## config.mk

```make
export PLATFORM = ihp-sg13g2
export DESIGN_NAME = sfx_scheduler
export DESIGN_NICKNAME = d
export VERILOG_FILES = /design/src/rtl/sfx_scheduler.sv
export SDC_FILE = /design/constraint.sdc
export NUM_CORES = 1
export LEC_CHECK = 0
export ABC_AREA = 1
export BUFFER_PORTS_ARGS = -buffer_cell sg13g2_buf_2
export CORE_ASPECT_RATIO = 1.1
export CORE_UTILIZATION = 40
export CTS_CLUSTER_SIZE = 8
export DETAILED_ROUTE_END_ITERATION = 12
export GPL_TIMING_DRIVEN = 1
export SLEW_MARGIN = 0
export SYNTH_ARGS = -nofsm -noshare
export SYNTH_HDL_FRONTEND = slang
export SYNTH_SLANG_ARGS = --single-unit
```

## constraint.sdc

```tcl
create_clock -name clk -period 2.5 [get_ports clk]
set_input_delay 0.375 -clock clk [delete_from_list [all_inputs] [get_ports clk]]
set_output_delay 0.375 -clock clk [all_outputs]
set_load 0.05 [all_outputs]
```

## src/rtl/sfx_scheduler.sv

```systemverilog
// Sound-effect arbiter: latches eat/hit/die request edges and plays one effect at a time
// on the APU trigger lines, frame-timed, with fixed priority die > hit > eat and a silent gap.
module sfx_scheduler #(
    parameter int EAT_FRAMES = 8,
    parameter int HIT_FRAMES = 6,
    parameter int DIE_FRAMES = 30,
    parameter int GAP_FRAMES = 2
) (
    input  logic       clk,
    input  logic       rst_n,
    input  logic       frame_end,
    input  logic       req_eat,
    input  logic       req_hit,
    input  logic       req_die,
    input  logic       mute,
    output logic       saw_trigger,
    output logic       square_trigger,
    output logic       noise_trigger,
    output logic       busy,
    output logic [1:0] active_id
);

    typedef enum logic [1:0] {IDLE, PLAY, GAP} state_t;

    localparam logic [1:0] ID_NONE = 2'd0;

    state_t     state, state_n;
    logic [5:0] cnt, cnt_n;
    logic [1:0] act, act_n;
    logic [2:0] pending, pending_n;
    logic [2:0] req_q;
    logic [2:0] edges, grant_mask, retrig_mask;
    logic [1:0] top_id;
    logic [2:0] trig_n;
    logic       busy_n;
    logic [1:0] active_id_n;

    // Pending bit index is id-1: bit0 eat, bit1 hit, bit2 die.
    function automatic logic [2:0] onehot(input logic [1:0] id);
        return (id == ID_NONE) ? 3'b000 : (3'b001 << (id - 2'd1));
    endfunction

    function automatic logic [5:0] dur(input logic [1:0] id);
        case (id)
            2'd1:    return 6'(EAT_FRAMES);
            2'd2:    return 6'(HIT_FRAMES);
            2'd3:    return 6'(DIE_FRAMES);
            default: return 6'd0;
        endcase
    endfunction

    assign edges  = {req_die, req_hit, req_eat} & ~req_q;
    assign top_id = pending[2] ? 2'd3 : pending[1] ? 2'd2 : pending[0] ? 2'd1 : ID_NONE;

    // State register: FSM, counter, pending latch, edge regs and registered outputs.
    always_ff @(posedge clk) begin
        if (!rst_n) begin
            state          <= IDLE;
            cnt            <= 6'd0;
            act            <= ID_NONE;
            pending        <= 3'b000;
            req_q          <= 3'b000;
            saw_trigger    <= 1'b0;
            square_trigger <= 1'b0;
            noise_trigger  <= 1'b0;
            busy           <= 1'b0;
            active_id      <= ID_NONE;
        end else begin
            state          <= state_n;
            cnt            <= cnt_n;
            act            <= act_n;
            pending        <= pending_n;
            req_q          <= {req_die, req_hit, req_eat};
            saw_trigger    <= trig_n[0];
            square_trigger <= trig_n[1];
            noise_trigger  <= trig_n[2];
            busy           <= busy_n;
            active_id      <= active_id_n;
        end
    end

    // Next-state logic.
    always_comb begin
        state_n     = state;
        cnt_n       = cnt;
        act_n       = act;
        grant_mask  = 3'b000;
        retrig_mask = 3'b000;
        case (state)
            IDLE: begin
                if (top_id != ID_NONE) begin
                    grant_mask = onehot(top_id);
                    act_n      = top_id;
                    cnt_n      = dur(top_id);
                    state_n    = PLAY;
                end
            end
            PLAY: begin
                retrig_mask = onehot(act);
                if (top_id > act) begin
                    // Preempted effect is simply dropped, never requeued.
                    grant_mask = onehot(top_id);
                    act_n      = top_id;
                    cnt_n      = dur(top_id);
                end else if ((edges & onehot(act)) != 3'b000) begin
                    cnt_n = dur(act);
                end else if (frame_end) begin
                    if (cnt == 6'd1) begin
                        if (GAP_FRAMES == 0) begin
                            state_n = IDLE;
                            act_n   = ID_NONE;
                        end else begin
                            state_n = GAP;
                            cnt_n   = 6'(GAP_FRAMES);
                        end
                    end else begin
                        cnt_n = cnt - 6'd1;
                    end
                end
            end
            GAP: begin
                if (frame_end) begin
                    if (cnt == 6'd1) begin
                        state_n = IDLE;
                        act_n   = ID_NONE;
                    end else begin
                        cnt_n = cnt - 6'd1;
                    end
                end
            end
            default: begin
                state_n = IDLE;
                act_n   = ID_NONE;
            end
        endcase
        pending_n = (pending & ~grant_mask) | (edges & ~retrig_mask);
    end

    // Output logic: next values of the registered outputs; mute only gates the triggers.
    always_comb begin
        trig_n      = 3'b000;
        busy_n      = (state_n != IDLE);
        active_id_n = (state_n == IDLE) ? ID_NONE : act_n;
        if (state_n == PLAY && !mute)
            trig_n = onehot(act_n);
    end

endmodule
```

==> tab_implementation.tex, run 1 <==
\begin{tabular}{lr}
\hline
Metric & Value \\
\hline
\multicolumn{2}{l}{\textbf{Status}} \\
\quad Status & finished clean \\
\multicolumn{2}{l}{\textbf{Route}} \\
\quad Avg Vias per Cell & 5.083 \\
\quad Metal4 wire len & 87 um \\
\quad Total DRC errors in the routed layout & 0 \\
\quad Overall via count from detail\_route & 1169 \\
\quad Number of detailed-routing iterations run before antenna repair & 4 \\
\quad Final routed wire length divided by cell count & 16.57 um \\
\quad Total routed wire length on the Metal2 layer & 2152 um \\
\quad Wire length on Metal3 & 1570 um \\
\quad Uppermost layer routed & Metal4 \\
\quad Antenna viol nets, final & 0 \\
\quad Total wirelength of the detailed-routed design & 3810 um \\
\quad Initial DRC Count & 52 \\
\multicolumn{2}{l}{\textbf{Placed design}} \\
\quad Port Buffer Count & 12 \\
\quad Last weighted congestion value of the routability-driven placer & 0.4549 \\
\quad Dpl hpwl & 3048 um \\
\multicolumn{2}{l}{\textbf{Clock network}} \\
\quad Max clock buf depth & 2 \\
\quad Number of buffers added by the clock tree synthesis step & 5 \\
\quad Clock tree from TritonCTS & done \\
\quad Post-cts sizing count & 0 \\
\quad Hold bufs inserted after CTS & 0 \\
\quad Clock latency reported for the late side of the worst-skew pair & 0.19 ns \\
\quad Library cell used as clock root buffer & buf\_4 \\
\quad Number of buffers inserted to repair setup after CTS & 0 \\
\quad Clock tree sinks & 22 \\
\quad H-tree depth & 2 \\
\quad Register clock-pin slew on the reported worst setup and hold paths & 0.05 ns \\
\multicolumn{2}{l}{\textbf{Die}} \\
\quad Die X-Extent & 109.5 um \\
\quad Cell row count & 21 \\
\quad Count of pins on the block boundary & 13 \\
\quad Tap cell count & 0 \\
\quad Vertical die dimension & 117.0 um \\
\quad Area of the die & 12810 um2 \\
\quad Core footprint & 5868 um2 \\
\quad Initial Utilization & 41.65\% \\
\multicolumn{2}{l}{\textbf{Critical path}} \\
\quad Largest fanout on the critical path & 8 \\
\quad Element type at the critical path start & register \\
\quad Critical Path End Type & register \\
\quad Reg-to-reg critical path startpoint & state[0] \\
\quad Crit path kind & reg2reg \\
\quad Crit Reg-Reg Endpoint & cnt[0] \\
\quad Critical path endpoint & cnt[0] \\
\quad First element of the critical path & state[0] \\
\quad Required time reported for the critical path endpoint & 2.57 ns \\
\quad Internal reg-to-reg setup slack & 1.20 ns \\
\quad Number of cells on the worst reg-to-reg path & 9 \\
\quad Arrival time at the worst endpoint & 1.37 ns \\
\multicolumn{2}{l}{\textbf{Logic synthesis}} \\
\quad Leading cell types by total area after synthesis & dfrbpq\_1, nand2\_1, nor2\_1 \\
\quad Primary FF master, synth & dfrbpq\_1 \\
\quad Post-Synthesis Cell Area & 2444 um2 \\
\quad Sequential area share after synthesis & 44.10\% \\
\quad Most instantiated cells after synthesis & nand2\_1, nor2\_1, dfrbpq\_1 \\
\quad Library cell with the largest summed area after synthesis & dfrbpq\_1 \\
\quad Avg Cell Area, Syn & 12.93 um2 \\
\quad Number of warning messages in the yosys log & 1 \\
\quad Post-synthesis cell type count & 23 \\
\quad Mapped Cells & 189 \\
\quad Top-count cell post-synth & nand2\_1 \\
\quad Register bit count reported by yosys & 22 \\
\quad Area share of the largest cell type after synthesis & 44.10\% \\
\multicolumn{2}{l}{\textbf{Power and ir drop}} \\
\quad Power density relative to cell area & 312.9 nW/um2 \\
\quad Maximum ir drop on the vdd rail & 1.880 mV \\
\quad Power Total & 874.9 uW \\
\quad LEAKAGE & 0.1985 uW \\
\multicolumn{2}{l}{\textbf{STA}} \\
\quad Final count of pins violating max slew & 0 \\
\quad Peak Freq & 769.5 MHz \\
\quad Headroom to the max-slew limit & 88.78\% \\
\quad Setup TNS Final & 0 ns \\
\quad Hold violation total from the final report & 0 \\
\quad Pins over their fanout limit & 0 \\
\quad Final critical-path required period & 1.300 ns \\
\quad Period utilisation layout & 51.98\% \\
\quad Setup Skew & 0.003563 ns \\
\quad Worst-margin pin slew & 0.2814 ns \\
\quad RSZ-0062 raised after global routing & no \\
\quad Final setup violation count & 0 \\
\multicolumn{2}{l}{\textbf{Global routing}} \\
\quad Global-route wire length before repair & 6660 um \\
\quad Maximum number of pins on one net before global-route repair & 9 \\
\quad Overflow after GRT & 0 \\
\quad Total Routing Usage GR & 4.653\% \\
\quad Number of antenna violations at the first check in global routing & 0 \\
\quad Number of global-route vias before repair & 1219 \\
\multicolumn{2}{l}{\textbf{Final layout}} \\
\quad Number of diodes & 0 \\
\quad Share of post-route cells with drive strength above 1 & 14.78\% \\
\quad Relative area change from synthesis to final layout & 14.40\% \\
\quad Number of nets at the end of the flow & 237 \\
\multicolumn{2}{l}{\textbf{Flow run}} \\
\quad Number of maximum-capacitance constraint violations & 0 \\
\multicolumn{2}{l}{\textbf{Worst hold path}} \\
\quad Worst hold path class & in2reg \\
\hline
\end{tabular}
-- placed cells by master, fill, tap and decap left out, drive strengths merged --
cell and instances:
a21oi 9, a22oi 1, buf 20, dfrbpq 22, inv 26, nand2 49, nand2b 7, nand3 11
nand4 1, nor2 32, nor2b 7, nor3 11, o21ai 9, tiehi 22, xnor2 2, xor2 1
-- registers in the layout, summed over array words and instances, names as in the netlist --
signal and cells:
cnt 6, pending 3, req_q 3, act 2, active_id 2, state 2, busy 1, noise_trigger 1
saw_trigger 1, square_trigger 1
-- final cells by class --
cell class	count	area, um2
tie	22	159.7
inverter	24	139.7
clock inverter	2	10.89
fill	375	3072
clock buffer	5	72.58
multi-input combinational	140	1205
timing repair buffer	15	130.6
sequential	22	1078
-- critical path, cell delays in order, from the launching register on --
cell      delay [ns]
dfrbpq_1        0.23
inv_1           0.07
nor2_2          0.09
inv_1           0.10
nor3_1          0.20
nand3_1         0.13
nand2_2         0.05
buf_1           0.16
nand2_1         0.08
a21oi_1         0.08
-- power by group --
part           internal (uW)  total, uW  switching (uW)
clock network           76.1        155            78.4
registers                519        538            19.4
logic                   67.2        182             115
total                    662        875             213
-- kinds of logic (layout without fill, tap and decap cells) --
kind of cell	Yosys count	count (layout)	share of synthesized area (%)
XOR/XNOR	3	3	1.782
buffers and inverters	26	46	6.310
AO/OA/AOI/OAI	19	19	7.348
AND/OR/NAND/NOR	118	118	40.16
other	1	22	0.2970
flip-flops	22	22	44.10
-- per-stage QoR --
stage | setup slack (ns) | cells | instance area (um2) | utilization, % | hold WS [ns]
6_report | 1.200 | 230 | 2796 | 47.65 | 0.3323
2_1_floorplan | 1.362 | 210 | 2596 | - | 0.3052
3_5_place_dp | 1.136 | 223 | 2713 | 46.23 | 0.3288
5_1_grt | 1.072 | 230 | 2796 | 47.65 | 0.3277
4_1_cts | 1.204 | 230 | 2796 | 47.65 | 0.3225
3_3_place_gp | 1.151 | 223 | 2713 | 46.23 | 0.3297
-- worst min path at each step --
stage | start | to | slack (ns) | depth (start not counted)
finish | req_eat | req_q[0] | 0.33 | 3
CTS | req_eat | req_q[0] | 0.32 | 3
global placement | pending[1] | pending[1] | 0.33 | 2
detailed placement | pending[1] | pending[1] | 0.33 | 2
global route | req_eat | req_q[0] | 0.33 | 3
floorplan | cnt[5] | cnt[5] | 0.31 | 2
-- per-layer routing --
metal / vias to the layer above / global-route usage (%)
Metal1: 665 / -
Metal2: 488 / 13.10
Metal3: 16 / 6.446
Metal4: 0 / 0
Metal5: - / 0
(Power assumes the default switching activity.)
==> inputs of run 2 (changes only) <==
- clock period: 2.5 -> 1.1 ns (I/O delays scaled with it)
==> run 2 against run 1 <==
Net effect: the flow now finishes with violations (negative setup slack); non-clock buffer count rose by 45; critical path depth fell by 3; maximum frequency rose by 11%; count of clock-buffer cells in the layout did not move; sequential power rose by 130%; flip-flop and latch count did not move; design area rose by 19%; clock power rose by 130%; global-route usage rose by 0.76 points; worst setup slack got worse by 1.3 ns; via count rose by 14%; utilization rose by 8.9 points; largest cell class unchanged.
==> tab_implementation.tex, run 2 (synthesis gave the netlist of run 1 again) <==
\begin{tabular}{lr}
\hline
Metric & Value \\
\hline
\multicolumn{2}{l}{\textbf{STA}} \\
\quad Worst-margin pin slew & 0.1897 ns (-0.09170 ns) \\
\quad Headroom to the max-slew limit & 92.44\% (+3.7 points) \\
\quad RSZ-0062 raised after global routing & yes \\
\quad Pins over their fanout limit & 0 (unchanged) \\
\quad Setup Skew & 0.004385 ns (+0.0008217 ns) \\
\quad Final critical-path required period & 1.169 ns (-0.1304 ns) \\
\quad Period utilisation layout & 106.3\% (+54 points) \\
\quad Hold violation total from the final report & 0 (unchanged) \\
\quad Peak Freq & 855.3 MHz (+11\%) \\
\quad Final count of pins violating max slew & 0 (unchanged) \\
\quad Final setup violation count & 11 (+11) \\
\quad Hold Worst Slack & 0.1158 ns (-0.2164 ns) \\
\quad Setup slack after layout & -0.06919 ns (-1.270 ns) \\
\multicolumn{2}{l}{\textbf{Route}} \\
\quad Total DRC errors in the routed layout & 0 (unchanged) \\
\quad Wire length on Metal3 & 1778 um (+13\%) \\
\quad Total routed wire length on the Metal2 layer & 2840 um (+32\%) \\
\quad Antenna viol nets, final & 0 (unchanged) \\
\quad Number of detailed-routing iterations run before antenna repair & 4 (unchanged) \\
\quad Initial DRC Count & 87 (+67\%) \\
\quad Metal4 wire len & 77 um (-11\%) \\
\quad Avg Vias per Cell & 4.840 (-4.8\%) \\
\quad Uppermost layer routed & Metal4 \\
\quad Final routed wire length divided by cell count & 17.08 um (+3.1\%) \\
\quad Total wirelength of the detailed-routed design & 4696 um (+23\%) \\
\quad Overall via count from detail\_route & 1331 (+14\%) \\
\multicolumn{2}{l}{\textbf{Critical path}} \\
\quad Crit path kind & reg2reg \\
\quad Reg-to-reg critical path startpoint & cnt[4] \\
\quad Arrival time at the worst endpoint & 1.24 ns (-0.13 ns) \\
\quad Crit Reg-Reg Endpoint & active\_id[0] \\
\quad Required time reported for the critical path endpoint & 1.17 ns (-1.40 ns) \\
\quad Critical Path End Type & register \\
\quad Largest fanout on the critical path & 4 (-4) \\
\quad Internal reg-to-reg setup slack & -0.07 ns (-1.27 ns) \\
\quad Element type at the critical path start & register \\
\quad Number of cells on the worst reg-to-reg path & 6 (-3) \\
\quad Worst path cell trace & nor2\_2 -> nand3\_1 -> o21ai\_1 -> nand3\_1 -> a21oi\_2 -> nor3\_2 \\
\quad Slowest library cell on the worst path & o21ai\_1 \\
\quad Delay contributed by the slowest stage of the critical path & 0.20 ns (-0.03 ns) \\
\quad Critical Path Most Common Cell & nand3\_1 \\
\multicolumn{2}{l}{\textbf{Die}} \\
\quad Cell row count & 21 (unchanged) \\
\quad Count of pins on the block boundary & 13 (unchanged) \\
\quad Vertical die dimension & 117.0 um (unchanged) \\
\quad Core footprint & 5868 um2 (unchanged) \\
\quad Area of the die & 12810 um2 (unchanged) \\
\quad Die X-Extent & 109.5 um (unchanged) \\
\quad Initial Utilization & 41.65\% (unchanged) \\
\quad Tap cell count & 0 (unchanged) \\
\multicolumn{2}{l}{\textbf{Clock network}} \\
\quad Library cell used as clock root buffer & buf\_4 \\
\quad Hold bufs inserted after CTS & 0 (unchanged) \\
\quad Clock latency reported for the late side of the worst-skew pair & 0.19 ns (about the same) \\
\quad Register clock-pin slew on the reported worst setup and hold paths & 0.05 ns (about the same) \\
\quad Clock tree from TritonCTS & done \\
\quad H-tree depth & 2 (unchanged) \\
\quad Clock tree sinks & 22 (unchanged) \\
\quad Number of buffers added by the clock tree synthesis step & 5 (unchanged) \\
\quad Max clock buf depth & 2 (unchanged) \\
\multicolumn{2}{l}{\textbf{Placed design}} \\
\quad Port Buffer Count & 12 (unchanged) \\
\quad Last weighted congestion value of the routability-driven placer & 0.4562 (+0.29\%) \\
\quad Post-placement cell count & 252 (+13\%) \\
\quad Dpl hpwl & 3446 um (+13\%) \\
\multicolumn{2}{l}{\textbf{Global routing}} \\
\quad Global-route wire length before repair & 7732 um (+16\%) \\
\quad Maximum number of pins on one net before global-route repair & 9 (unchanged) \\
\quad Number of antenna violations at the first check in global routing & 0 (unchanged) \\
\quad Overflow after GRT & 0 (unchanged) \\
\quad Number of global-route vias before repair & 1370 (+12\%) \\
\quad Total Routing Usage GR & 5.410\% (+0.76 points) \\
\multicolumn{2}{l}{\textbf{Final layout}} \\
\quad Relative area change from synthesis to final layout & 35.86\% \\
\quad Commonest non-fill, non-tap cell in the layout & buf\_1 \\
\quad Number of nets at the end of the flow & 282 (+19\%) \\
\quad Number of diodes & 0 (unchanged) \\
\quad Final cell count without fillers & 275 (+20\%) \\
\quad Share of post-route cells with drive strength above 1 & 29.82\% (+15 points) \\
\quad Number of flip-flops under the largest register name & 6 (unchanged) \\
\quad Number of fillers in the final layout & 362 (-3.5\%) \\
\quad Largest registers & cnt x6, pending x3, req\_q x3 \\
\quad Highest-count cells in the layout ignoring fill and taps & buf\_1, nand2\_1, tiehi \\
\quad Reg with most FFs & cnt \\
\multicolumn{2}{l}{\textbf{Power and ir drop}} \\
\quad LEAKAGE & 0.1706 uW (-14\%) \\
\quad Maximum ir drop on the vdd rail & 5.030 mV (+170\%) \\
\quad Power density relative to cell area & 659.7 nW/um2 (+110\%) \\
\multicolumn{2}{l}{\textbf{Worst hold path}} \\
\quad Worst hold path class & in2reg \\
\quad Hold worst-path end & req\_q[1] \\
\quad WHS Path Cells & 3 (unchanged) \\
\quad Worst hold path startpoint & req\_hit \\
\multicolumn{2}{l}{\textbf{Flow run}} \\
\quad Number of maximum-capacitance constraint violations & 0 (unchanged) \\
\multicolumn{2}{l}{\textbf{Status}} \\
\quad Status & complete, but fails checks \\
\quad Violations in the final reports & negative setup slack \\
\hline
\end{tabular}
run 2: cell types whose count changed in the layout (fill, tap and decap cells not counted), sizes merged:
cell	delta
buf	+45
run 2: per-layer routing:
layer,vias up,global-route usage (%)
Metal1,761,-
Metal2,554,15.30
Metal3,16,7.447
Metal4,0,0
Metal5,-,0
run 2: power by group:
part	switching, uW	internal [uW]
Combinational	346	265
Clock	181	173
Sequential	37.6	1190
run 2: worst max path at each step:
stage / depth (start not counted) / slack (ns) / from / to
detailed placement: 11 / -0.07 / act[0] / cnt[2]
finish: 6 / -0.07 / cnt[4] / active_id[0]
global placement: 11 / -0.06 / act[0] / cnt[2]
CTS: 9 / -0.01 / pending[1] / active_id[0]
global route: 6 / -0.14 / cnt[4] / active_id[0]
floorplan: 8 / 0.04 / cnt[0] / square_trigger
run 2: through the flow:
stage / setup slack, ns / TNS [ns] / power (uW) / instance area, um2 / utilization (%)
finish: -0.06919 / -0.3780 / 2190 / 3320 / 56.59
detailed placement: -0.07105 / -0.5161 / 1722 / 2943 / 50.15
global route: -0.1406 / -1.734 / 2307 / 3320 / 56.59
CTS: -0.01376 / -0.01500 / 2130 / 3163 / 53.90
global placement: -0.05915 / -0.3822 / 1719 / 2943 / 50.15
floorplan: 0.04085 / 0 / 1557 / 2596 / -
run 2: area by class of cell:
class                           instances  area [um2]  area share, %
Multi-Input combinational cell        140        1326          39.95
Sequential cell                        22        1094          32.95
Timing Repair Buffer                   60       509.8          15.36
Tie cell                               22       159.7          4.809
Inverter                               24       147.0          4.426
Clock buffer                            5       72.58          2.186
Clock inverter                          2       10.89         0.3279
run 2: timing repair:
action	in CTS	in global routing
endpoints found under the setup margin	12	17
gates resized for setup	18	29
gates cloned	0	0
setup buffers	9	9
pin swaps	12	13
run 2: critical path: cells and delay by family, from the launching register on:
| family | cells | cell delay (ns) |
|---|---|---|
| AO/OA/AOI/OAI | 2 | 0.36 |
| flip-flops | 1 | 0.19 |
| AND/OR/NAND/NOR | 4 | 0.49 |
